--- src/rtl/sram_pkg.sv ---
// ---------------------------------------------------------------------------
// sram_pkg
// Shared definitions for the sram_1w2r RAM and its write-first front-end.
//   sram_clr_e   : state of the post-reset clear sweep
//   sram_addr_w  : address width for a given entry count (at least 1 bit)
// ---------------------------------------------------------------------------
package sram_pkg;

  typedef enum logic {
    SRAM_CLR_CLEAR = 1'b0,
    SRAM_CLR_READY = 1'b1
  } sram_clr_e;

  // Usable in localparams and port widths; DEPTH need not be a power of two.
  function automatic int sram_addr_w(input int depth);
    return (depth < 2) ? 1 : $clog2(depth);
  endfunction

endpackage

--- src/rtl/sram_1w2r.sv ---
// ---------------------------------------------------------------------------
// sram_1w2r
// Behavioural 1-write / 2-read block RAM with registered read ports.
// A read of the address being written in the same cycle returns the OLD
// contents, matching typical block-RAM primitives in read-first mode.
// INIT names a hex preload image consumed by the FPGA implementation flow;
// this model leaves contents undefined until written.
// Ports:
//   i_clk                      clock, rising edge
//   i_w_e / i_w_addr / i_w_data write port
//   i_r0_e / i_r0_addr          read port 0 request
//   i_r1_e / i_r1_addr          read port 1 request
//   o_r0_data / o_r1_data       registered read data, held while enable low
// ---------------------------------------------------------------------------
module sram_1w2r
  import sram_pkg::*;
#(
  parameter int WIDTH = 32,
  parameter int DEPTH = 8,
  parameter     INIT  = "",
  localparam int AW   = sram_addr_w(DEPTH)
) (
  input  logic             i_clk,
  input  logic             i_w_e,
  input  logic [AW-1:0]    i_w_addr,
  input  logic [WIDTH-1:0] i_w_data,
  input  logic             i_r0_e,
  input  logic [AW-1:0]    i_r0_addr,
  input  logic             i_r1_e,
  input  logic [AW-1:0]    i_r1_addr,
  output logic [WIDTH-1:0] o_r0_data,
  output logic [WIDTH-1:0] o_r1_data
);

  logic [WIDTH-1:0] r_mem [DEPTH];
  logic [WIDTH-1:0] r_r0_q;
  logic [WIDTH-1:0] r_r1_q;

  // Non-blocking update gives read-first behaviour on an address collision.
  always_ff @(posedge i_clk) begin
    if (i_w_e) r_mem[i_w_addr] <= i_w_data;
    if (i_r0_e) r_r0_q <= r_mem[i_r0_addr];
    if (i_r1_e) r_r1_q <= r_mem[i_r1_addr];
  end

  assign o_r0_data = r_r0_q;
  assign o_r1_data = r_r1_q;

endmodule

--- src/rtl/sram_1w2r_fwd.sv ---
// ---------------------------------------------------------------------------
// sram_1w2r_fwd
// Read-side front-end for sram_1w2r giving write-first semantics: a read of
// the address written in the same cycle returns the new data on either port.
// Read outputs are zero until each port's first enabled read after reset.
// Optional macro SRAM_1W2R_FWD_CLEAR_EN compiles in a sweep that zeroes the
// whole array after reset; o_ready stays low (and all external requests are
// ignored) until the sweep is done. Without it o_ready is tied high.
// Ports:
//   i_clk, i_rst                clock, async active-high reset
//   i_w_e / i_w_addr / i_w_data write port
//   i_r0_e / i_r0_addr          read port 0 request
//   i_r1_e / i_r1_addr          read port 1 request
//   o_r0_data / o_r1_data       read data, 1-cycle latency, held when idle
//   o_ready                     block accepts reads and writes
// ---------------------------------------------------------------------------
module sram_1w2r_fwd
  import sram_pkg::*;
#(
  parameter int WIDTH = 32,
  parameter int DEPTH = 8,
  parameter     INIT  = "",
  localparam int AW   = sram_addr_w(DEPTH)
) (
  input  logic             i_clk,
  input  logic             i_rst,
  input  logic             i_w_e,
  input  logic [AW-1:0]    i_w_addr,
  input  logic [WIDTH-1:0] i_w_data,
  input  logic             i_r0_e,
  input  logic [AW-1:0]    i_r0_addr,
  input  logic             i_r1_e,
  input  logic [AW-1:0]    i_r1_addr,
  output logic [WIDTH-1:0] o_r0_data,
  output logic [WIDTH-1:0] o_r1_data,
  output logic             o_ready
);

  logic             w_ready;
  logic             w_ram_we;
  logic [AW-1:0]    w_ram_waddr;
  logic [WIDTH-1:0] w_ram_wdata;
  logic [WIDTH-1:0] w_ram_r0;
  logic [WIDTH-1:0] w_ram_r1;

`ifdef SRAM_1W2R_FWD_CLEAR_EN
  localparam logic [AW-1:0] LAST_ADDR = AW'(DEPTH - 1);
  localparam                RAM_INIT  = "";

  sram_clr_e     r_state;
  sram_clr_e     w_state_next;
  logic [AW-1:0] r_clr_cnt;
  logic [AW-1:0] w_clr_cnt_next;

  always_ff @(posedge i_clk or posedge i_rst) begin
    if (i_rst) begin
      r_state   <= SRAM_CLR_CLEAR;
      r_clr_cnt <= '0;
    end else begin
      r_state   <= w_state_next;
      r_clr_cnt <= w_clr_cnt_next;
    end
  end

  // While clearing, the sweep owns the RAM write port outright.
  always_comb begin
    w_state_next   = r_state;
    w_clr_cnt_next = r_clr_cnt;
    w_ram_we       = i_w_e;
    w_ram_waddr    = i_w_addr;
    w_ram_wdata    = i_w_data;
    case (r_state)
      SRAM_CLR_CLEAR: begin
        w_ram_we    = 1'b1;
        w_ram_waddr = r_clr_cnt;
        w_ram_wdata = '0;
        if (r_clr_cnt == LAST_ADDR) begin
          w_state_next = SRAM_CLR_READY;
        end else begin
          w_clr_cnt_next = r_clr_cnt + 1'b1;
        end
      end
      default: ;
    endcase
  end

  // Pure decode of the state register, so no input reaches o_ready.
  assign w_ready = (r_state == SRAM_CLR_READY);
`else
  localparam RAM_INIT = INIT;

  assign w_ready     = 1'b1;
  assign w_ram_we    = i_w_e;
  assign w_ram_waddr = i_w_addr;
  assign w_ram_wdata = i_w_data;
`endif

  logic w_ext_we;
  logic w_r0_e;
  logic w_r1_e;

  assign w_ext_we = w_ready & i_w_e;
  assign w_r0_e   = w_ready & i_r0_e;
  assign w_r1_e   = w_ready & i_r1_e;

  sram_1w2r #(
    .WIDTH (WIDTH),
    .DEPTH (DEPTH),
    .INIT  (RAM_INIT)
  ) u_ram (
    .i_clk     (i_clk),
    .i_w_e     (w_ram_we),
    .i_w_addr  (w_ram_waddr),
    .i_w_data  (w_ram_wdata),
    .i_r0_e    (w_r0_e),
    .i_r0_addr (i_r0_addr),
    .i_r1_e    (w_r1_e),
    .i_r1_addr (i_r1_addr),
    .o_r0_data (w_ram_r0),
    .o_r1_data (w_ram_r1)
  );

  logic             r_v0, r_v1;
  logic             r_f0, r_f1;
  logic [WIDTH-1:0] r_d0, r_d1;
  logic             w_hit0, w_hit1;

  assign w_hit0 = w_ext_we & (i_w_addr == i_r0_addr);
  assign w_hit1 = w_ext_we & (i_w_addr == i_r1_addr);

  // Capture a same-cycle write so it can override the RAM's stale read data.
  always_ff @(posedge i_clk or posedge i_rst) begin
    if (i_rst) begin
      r_v0 <= 1'b0;
      r_f0 <= 1'b0;
      r_d0 <= '0;
      r_v1 <= 1'b0;
      r_f1 <= 1'b0;
      r_d1 <= '0;
    end else begin
      if (w_r0_e) begin
        r_v0 <= 1'b1;
        r_f0 <= w_hit0;
        if (w_hit0) r_d0 <= i_w_data;
      end
      if (w_r1_e) begin
        r_v1 <= 1'b1;
        r_f1 <= w_hit1;
        if (w_hit1) r_d1 <= i_w_data;
      end
    end
  end

  assign o_r0_data = !r_v0 ? '0 : (r_f0 ? r_d0 : w_ram_r0);
  assign o_r1_data = !r_v1 ? '0 : (r_f1 ? r_d1 : w_ram_r1);
  assign o_ready   = w_ready;

endmodule

--- config.mk ---
export PLATFORM = ihp-sg13g2
export DESIGN_NAME = sram_1w2r_fwd
export DESIGN_NICKNAME = d
export VERILOG_FILES = /design/src/rtl/sram_pkg.sv /design/src/rtl/sram_1w2r.sv /design/src/rtl/sram_1w2r_fwd.sv
export SDC_FILE = /design/constraint.sdc
export NUM_CORES = 1
export LEC_CHECK = 0
export ABC_AREA = 1
export CAP_MARGIN = 0
export CORE_AREA = 18 18 293 296
export DETAILED_ROUTE_END_ITERATION = 16
export DIE_AREA = 0 0 311 314
export DONT_BUFFER_PORTS = 1
export PLACE_DENSITY = 0.87
export SLEW_MARGIN = 20
export SYNTH_ARGS = -nofsm -noshare
export SYNTH_HDL_FRONTEND = slang
export SYNTH_HIERARCHICAL = 1
export SYNTH_SLANG_ARGS = --single-unit
--- constraint.sdc ---
create_clock -name i_clk -period 2.3 [get_ports i_clk]
set_clock_uncertainty 0.2 [all_clocks]
set_input_delay 0.69 -clock i_clk [delete_from_list [all_inputs] [get_ports i_clk]]
set_output_delay 0.69 -clock i_clk [all_outputs]
set_load 0.05 [all_outputs]
==> results of run 1 <==
cell families (layout without fill, tap and decap cells):
| kind of cell | count (synthesis) | after routing | synth area share, % |
|---|---|---|---|
| compound gates | 386 | 386 | 8.23 |
| xor+xnor | 2 | 2 | 0.0683 |
| buf+inv | 563 | 723 | 16.1 |
| flops | 388 | 388 | 44.7 |
| other cells | 2 | 321 | 0.0341 |
| simple gates | 1636 | 1636 | 30.9 |
worst min-delay path, stage by stage (launching register included):
cell	delay (ns)
dfrbpq_1	0.17
nand2_1	0.04
nand2_1	0.04
layout make-up:
cell class | instances | area, um2 | area share, %
Tie cell | 321 | 2330 | 5.15
Inverter | 352 | 1990 | 4.39
Clock buffer | 65 | 2750 | 6.08
Clock inverter | 1 | 10.9 | 0.0241
Timing Repair Buffer | 305 | 2490 | 5.51
Multi-Input combinational cell | 2024 | 16700 | 36.8
Sequential cell | 388 | 19000 | 42.0
metrics by stage:
step | setup slack, ns | std cells | hold WS (ns) | util (%)
final | 0.123 | 3456 | 0.0851 | 59.7
after global routing | 0.00330 | 3456 | 0.0952 | 59.7
after CTS | 0.00430 | 3456 | 0.0861 | 59.7
after floorplan | 0.0145 | 3296 | 0.0653 | -
after global placement | 0.291 | 3390 | 0.0745 | 56.0
after detailed placement | 0.270 | 3390 | 0.0779 | 56.0
synth_stat cells:
library cell    n
nand2b_1        2
buf_1          30
inv_16          2
inv_4           1
nand2_1       963
a21oi_1        64
buf_16         53
nand3_1       448
nand2_2        83
xor2_1          2
or2_1           2
buf_8          57
nor2b_2         3
inv_2           4
nor2b_1        66
nand2b_2        1
tiehi           2
buf_4          44
inv_1         345
nor2_2          2
dfrbpq_1      388
o21ai_1       322
buf_2          27
nor2_1         66
layer usage:
metal	GRT usage, %	part of all wire (%)	wire length [um]
Metal5	0	0.19	171
Metal4	0.474	7.3	6540
Metal3	19.3	45	40700
Metal2	28.8	47	42600
power breakdown:
group	switching, W	internal (W)	total [W]
clock network	0.00201	0.00380	0.00581
logic	0.00187	0.000933	0.00280
registers	0.000483	0.0108	0.0113
total	0.00437	0.0155	0.0199
timing repair:
item	4_1_cts	5_1_grt
cloned	0	0
resized for setup	6	20
setup endpoints to repair	6	31
how the worst min path moves through the flow:
stage	start	to	slack [ns]
5_1_grt	u_ram/r_mem[4][12]$_DFFE_PP_	u_ram/r_mem[4][12]$_DFFE_PP_	0.1
2_1_floorplan	r_d0[0]$_DFFE_PP0P_	r_d0[0]$_DFFE_PP0P_	0.07
6_report	r_d0[10]$_DFFE_PP0P_	r_d0[10]$_DFFE_PP0P_	0.09
4_1_cts	r_d0[2]$_DFFE_PP0P_	r_d0[2]$_DFFE_PP0P_	0.09
3_5_place_dp	r_d0[2]$_DFFE_PP0P_	r_d0[2]$_DFFE_PP0P_	0.08
3_3_place_gp	r_d1[10]$_DFFE_PP0P_	r_d1[10]$_DFFE_PP0P_	0.07
state kept, by name (all words and copies together), names as in the netlist:
name,cells
r_f0,1
u_ram/o_r1_data,32
r_f1,1
r_v1,1
r_d0,32
r_v0,1
u_ram/o_r0_data,32
r_d1,32
u_ram/r_mem,256
placed cells by master (no fill, tap or decap), drive strengths merged:
| cell type | n |
|---|---|
| a21oi | 64 |
| nand2b | 3 |
| or2 | 2 |
| nand3 | 448 |
| dfrbpq | 388 |
| nand2 | 1046 |
| inv | 353 |
| xor2 | 2 |
| nor2 | 68 |
| o21ai | 322 |
| nor2b | 69 |
| tiehi | 321 |
| buf | 370 |
==> results.tsv, run 1 <==
stage	metric	value	unit
floorplanning	rows	73	
status	status	completed	
routing	via_count	20900	
clock_tree	clockBufferDepth	3	
routing	drt_first_iter_violations	1612	
worst_setup_path	worstSetupPathType	flop to output port	
floorplanning	num_tap_cells	0	
routing	ant_nets	0	
placement	numPortBuffers	0	
worst_setup_path	cp_slowest_cell	dfrbpq_2	
power_and_ir_drop	p_leak	2190	nW
cells_and_area	drive_gt1_share	6.86	%
sta	fin_crit	2.18	ns
routing	routed_wl	90000	um
cells_and_area	fin_area	0.0453	mm2
worst_setup_path	cp_cell_sequence	buf_8 > buf_1 > o21ai_1 > a21oi_1 > buf_2	
cells_and_area	final_net_count	3496	
synth	netlist_area	0.0425	mm2
clock_tree	cts_sinks	388	
sta	setup_viol	0	
floorplanning	num_io_pins	111	
synth	syn_area_per_cell	14.3	um2
worst_setup_path	endpoint_kind	output port	
hold_path	holdPathStages	2	
worst_setup_path	critPathBufInv	3	
floorplanning	die-area	0.0977	mm2
synth	yosys_warnings	4	
clock_tree	path_clk_slew	0.03	ns
worst_setup_path	crit_path_end	o_r1_data[12]	
clock_tree	insertion_delay	0.35	ns
clock_tree	htreeDepth	3	
clock_tree	cts_root_buffer	buf_8	
worst_setup_path	r2r_cells	6	
synth	yosysTopAreaCell	dfrbpq_1	
sta	drv_slew	0	
global_route	globalRouteTotalUtil	11.9	%
global_route	grt_max_degree	164	
global_route	grt-ovfl-total	0	
hold_path	min_path_type	flop to flop	
floorplanning	die_w	311	um
placement	routabilityCongestion	0.506	
synth	yosysUniqueCellTypes	24	
clock_tree	cts_setup_buffers	0	
synth	netlist_instances	2977	
global_route	antenna_found_initial	0	
sta	rsz0062_at_grt	no	
synth	synth_top_area_share	44.7	%
clock_tree	ctsHoldBuffers	0	
placement	placedInstanceArea	0.0425	mm2
cells_and_area	area_growth_syn_to_layout	6.41	%
global_route	grt_pass1_vias	19800	
run	drv_cap	0	
worst_setup_path	cp.depth	5	
cells_and_area	diodes	0	
routing	dr.pass1.iters	5	
worst_setup_path	cp_top_family	buffers and inverters	
power_and_ir_drop	power	0.0199	W
synth	yosys-top-cells-area	dfrbpq_1 45%, nand2_1 16%, nand3_1 9.6%	
sta	tns	0	ns
synth	yosysSeqAreaShare	44.7	%
sta	worstMarginPinSlew	0.468	ns
power_and_ir_drop	vdd_ir_drop_max	16.5	mV
worst_setup_path	max_stage_delay	0.25	ns
clock_tree	cts_made_buffers	58	
global_route	grt_pass1_wl	139000	um
clock_tree	cts_tree	done	
cells_and_area	fillCellCount	3867	
routing	via_per_inst	6.05	
worst_setup_path	worstPathArrival	1.29	ns
floorplanning	start_util	56.1	%
power_and_ir_drop	power.density	440	mW/mm2
sta	max_freq	0.459	GHz
sta	relSlewSlack	81.3	%
sta	finalCritPeriodShare	94.6	%
routing	wl_per_cell	26.0	um
worst_setup_path	startpoint_type	flop	
worst_setup_path	r2r_setup_slack	1.18	ns
worst_setup_path	startpoint	r_f1$_DFFE_PP0P_	
worst_setup_path	rr_startpoint	u_ram/r_mem[3][5]$_DFFE_PP_	
sta	drv_fanout	0	
floorplanning	core_region_area	0.0758	mm2
floorplanning	die_h	314	um
routing	drcViolationCount	0	
worst_setup_path	worstPathRequired	1.41	ns
sta	finalHoldViolCount	0	
placement	dp_hpwl	64400	um
synth	ys_ff_latch	388	
worst_setup_path	reg2reg_to	u_ram/o_r1_data[5]$_DFFE_PP_	
worst_setup_path	crit_fanout	8	
Note: power is estimated with default switching activity, not from simulation.
==> inputs of run 2 (changes only) <==
Settings changed: CORE_AREA 18 18 293 296 to 18 18 290 293, DIE_AREA 0 0 311 314 to 0 0 308 311, PLACE_DENSITY 0.87 to 0.86.
Clock period 2.3 ns to 2.2 ns, I/O delays scaled along.
==> run 2 against run 1 <==
Sequential cell count unchanged. Register-to-register slack worse by 0.04 ns. Critical path depth unchanged. Count of clock-buffer cells in the layout unchanged. Non-clock buffer count up 17. Hold slack better by 0.0015 ns. Die area down 1.9%. Combinational power up 4%. Sequential power up 4%. Critical path type unchanged. First-iteration DRC count down 7.2%.
==> results.tsv, run 2 (synthesized netlist as in run 1, its figures left out) <==
stage	metric	value	unit
status	status	completed	
global_route	grt_pass1_wl	137000	um
sta	fin_crit	2.09	ns
run	drv_cap	0	
clock_tree	cts_made_buffers	58	
floorplanning	die-area	0.0958	mm2
placement	dpl.cell_count	3407	
floorplanning	core_region_area	0.0739	mm2
floorplanning	num_io_pins	111	
cells_and_area	largest_reg_flops	256	
sta	finalCritPeriodShare	94.8	%
routing	via_count	20900	
worst_setup_path	r2r_cells	6	
clock_tree	clockBufferDepth	3	
sta	setup_viol	0	
floorplanning	die_w	308	um
global_route	use_metal4	0.368	%
sta	max_freq	0.479	GHz
worst_setup_path	path_common_cell	buf_2	
cells_and_area	layout_common_cells	963 x nand2_1, 448 x nand3_1, 385 x dfrbpq_1, 344 x inv_1, 322 x o21ai_1	
global_route	antenna_found_initial	0	
routing	ant_nets	0	
worst_setup_path	worstPathArrival	1.23	ns
worst_setup_path	worstPathRequired	1.34	ns
global_route	globalRouteTotalUtil	11.9	%
routing	wl_per_cell	25.7	um
worst_setup_path	cp_top_family	buffers and inverters	
routing	drt_first_iter_violations	1496	
cells_and_area	drive_gt1_share	7.23	%
clock_tree	cts_root_buffer	buf_8	
global_route	globalRoutemetal3Util	19.9	%
cells_and_area	final_net_count	3513	
worst_setup_path	worstSetupPathType	flop to output port	
routing	drcViolationCount	0	
clock_tree	cts_tree	done	
clock_tree	path_clk_slew	0.03	ns
sta	worstMarginPinSlew	0.337	ns
clock_tree	cts_setup_buffers	0	
floorplanning	num_tap_cells	0	
placement	numPortBuffers	0	
cells_and_area	top_register	u_ram/r_mem	
placement	dp_hpwl	64200	um
power_and_ir_drop	p_leak	2050	nW
worst_setup_path	cp.depth	5	
global_route	grt_pass1_vias	19600	
clock_tree	htreeDepth	3	
global_route	use_metal2	28.2	%
worst_setup_path	startpoint_type	flop	
cells_and_area	area_growth_syn_to_layout	6.90	%
worst_setup_path	crit_fanout	8	
worst_setup_path	cp_cell_sequence	buf_4 > buf_2 > o21ai_1 > a21oi_1 > buf_2	
routing	dr.pass1.iters	5	
sta	finalHoldViolCount	0	
cells_and_area	diodes	0	
cells_and_area	stdcell_count	3473	
power_and_ir_drop	power.density	457	mW/mm2
global_route	grt-ovfl-total	0	
clock_tree	insertion_delay	0.35	ns
clock_tree	cts_sinks	388	
hold_path	min_path_type	flop to flop	
sta	drv_fanout	0	
sta	drv_slew	0	
worst_setup_path	r2r_setup_slack	1.14	ns
worst_setup_path	endpoint_kind	output port	
cells_and_area	final_common_cell	nand2_1	
sta	tns	0	ns
worst_setup_path	critPathBufInv	3	
global_route	grt_max_degree	164	
sta	rsz0062_at_grt	no	
worst_setup_path	cp_slowest_cell	dfrbpq_1	
sta	relSlewSlack	86.5	%
floorplanning	start_util	57.5	%
hold_path	holdPathStages	2	
floorplanning	rows	72	
worst_setup_path	max_stage_delay	0.23	ns
placement	routabilityCongestion	0.456	
routing	via_per_inst	6.01	
power_and_ir_drop	vdd_ir_drop_max	14.7	mV
floorplanning	die_h	311	um
global_route	grt_busiest_layer	Metal2	
routing	routed_wl	89200	um
-- run 2: cell types whose count changed in the layout (fill, tap and decap cells not counted) --
cell / delta
inv_2: +1
inv_1: -1
buf_1: +4
buf_2: +4
buf_8: +1
buf_4: +8
-- run 2: area by class of cell --
type | instances | area [um2]
flip-flops and latches | 388 | 19000
repair buffers | 322 | 2700
inverters | 352 | 1990
clock inverters | 1 | 10.9
fillers | 3764 | 28500
tie cells | 321 | 2330
clock buffers | 65 | 2750
multi-input cells | 2024 | 16700
-- run 2: metrics by stage --
step           setup WS (ns)  instance area [um2]  utilization (%)  hold WS (ns)  total power, W
3_3_place_gp           0.282                42600             57.7        0.0751          0.0145
5_1_grt               0.0109                45500             61.5        0.0960          0.0214
2_1_floorplan          0.417                44900                -        0.0653          0.0141
3_5_place_dp           0.251                42600             57.7        0.0779          0.0146
4_1_cts           0.00000455                45400             61.4        0.0860          0.0207
6_report               0.114                45500             61.5        0.0866          0.0208
-- run 2: power by group --
part           internal (W)  switching [W]
combinational      0.000997        0.00192
sequential           0.0113       0.000510
clock               0.00397        0.00209
total                0.0163        0.00452
-- run 2: final timing paths --
path,start,endpoint
setup / recovery,r_v1$_DFFE_PP0P_,o_r1_data[2]
hold / removal,r_d0[16]$_DFFE_PP0P_,r_d0[16]$_DFFE_PP0P_
setup reg to reg,u_ram/r_mem[2][18]$_DFFE_PP_,u_ram/o_r0_data[18]$_DFFE_PP_
hold reg to reg,r_d0[16]$_DFFE_PP0P_,r_d0[16]$_DFFE_PP0P_
max in group asynchronous,i_rst,r_d1[21]$_DFFE_PP0P_
min in group asynchronous,i_rst,r_d0[19]$_DFFE_PP0P_
-- run 2: repair_timing --
action	CTS	global route
hold buffers	0	0
setup endpoints to repair	8	30
gates resized for setup	4	19
pin swaps	0	0
-- run 2: layer usage --
metal | wire length (um) | up-vias
Metal1 | - | 10300
Metal2 | 41800 | 9532
Metal3 | 41300 | 982
Metal4 | 5910 | 18
Metal5 | 160 | -
-- run 2: worst min-delay path, stage by stage (launching register included) --
cell and delay, ns:
dfrbpq_1 0.17, nand2_1 0.04, nand2_1 0.04
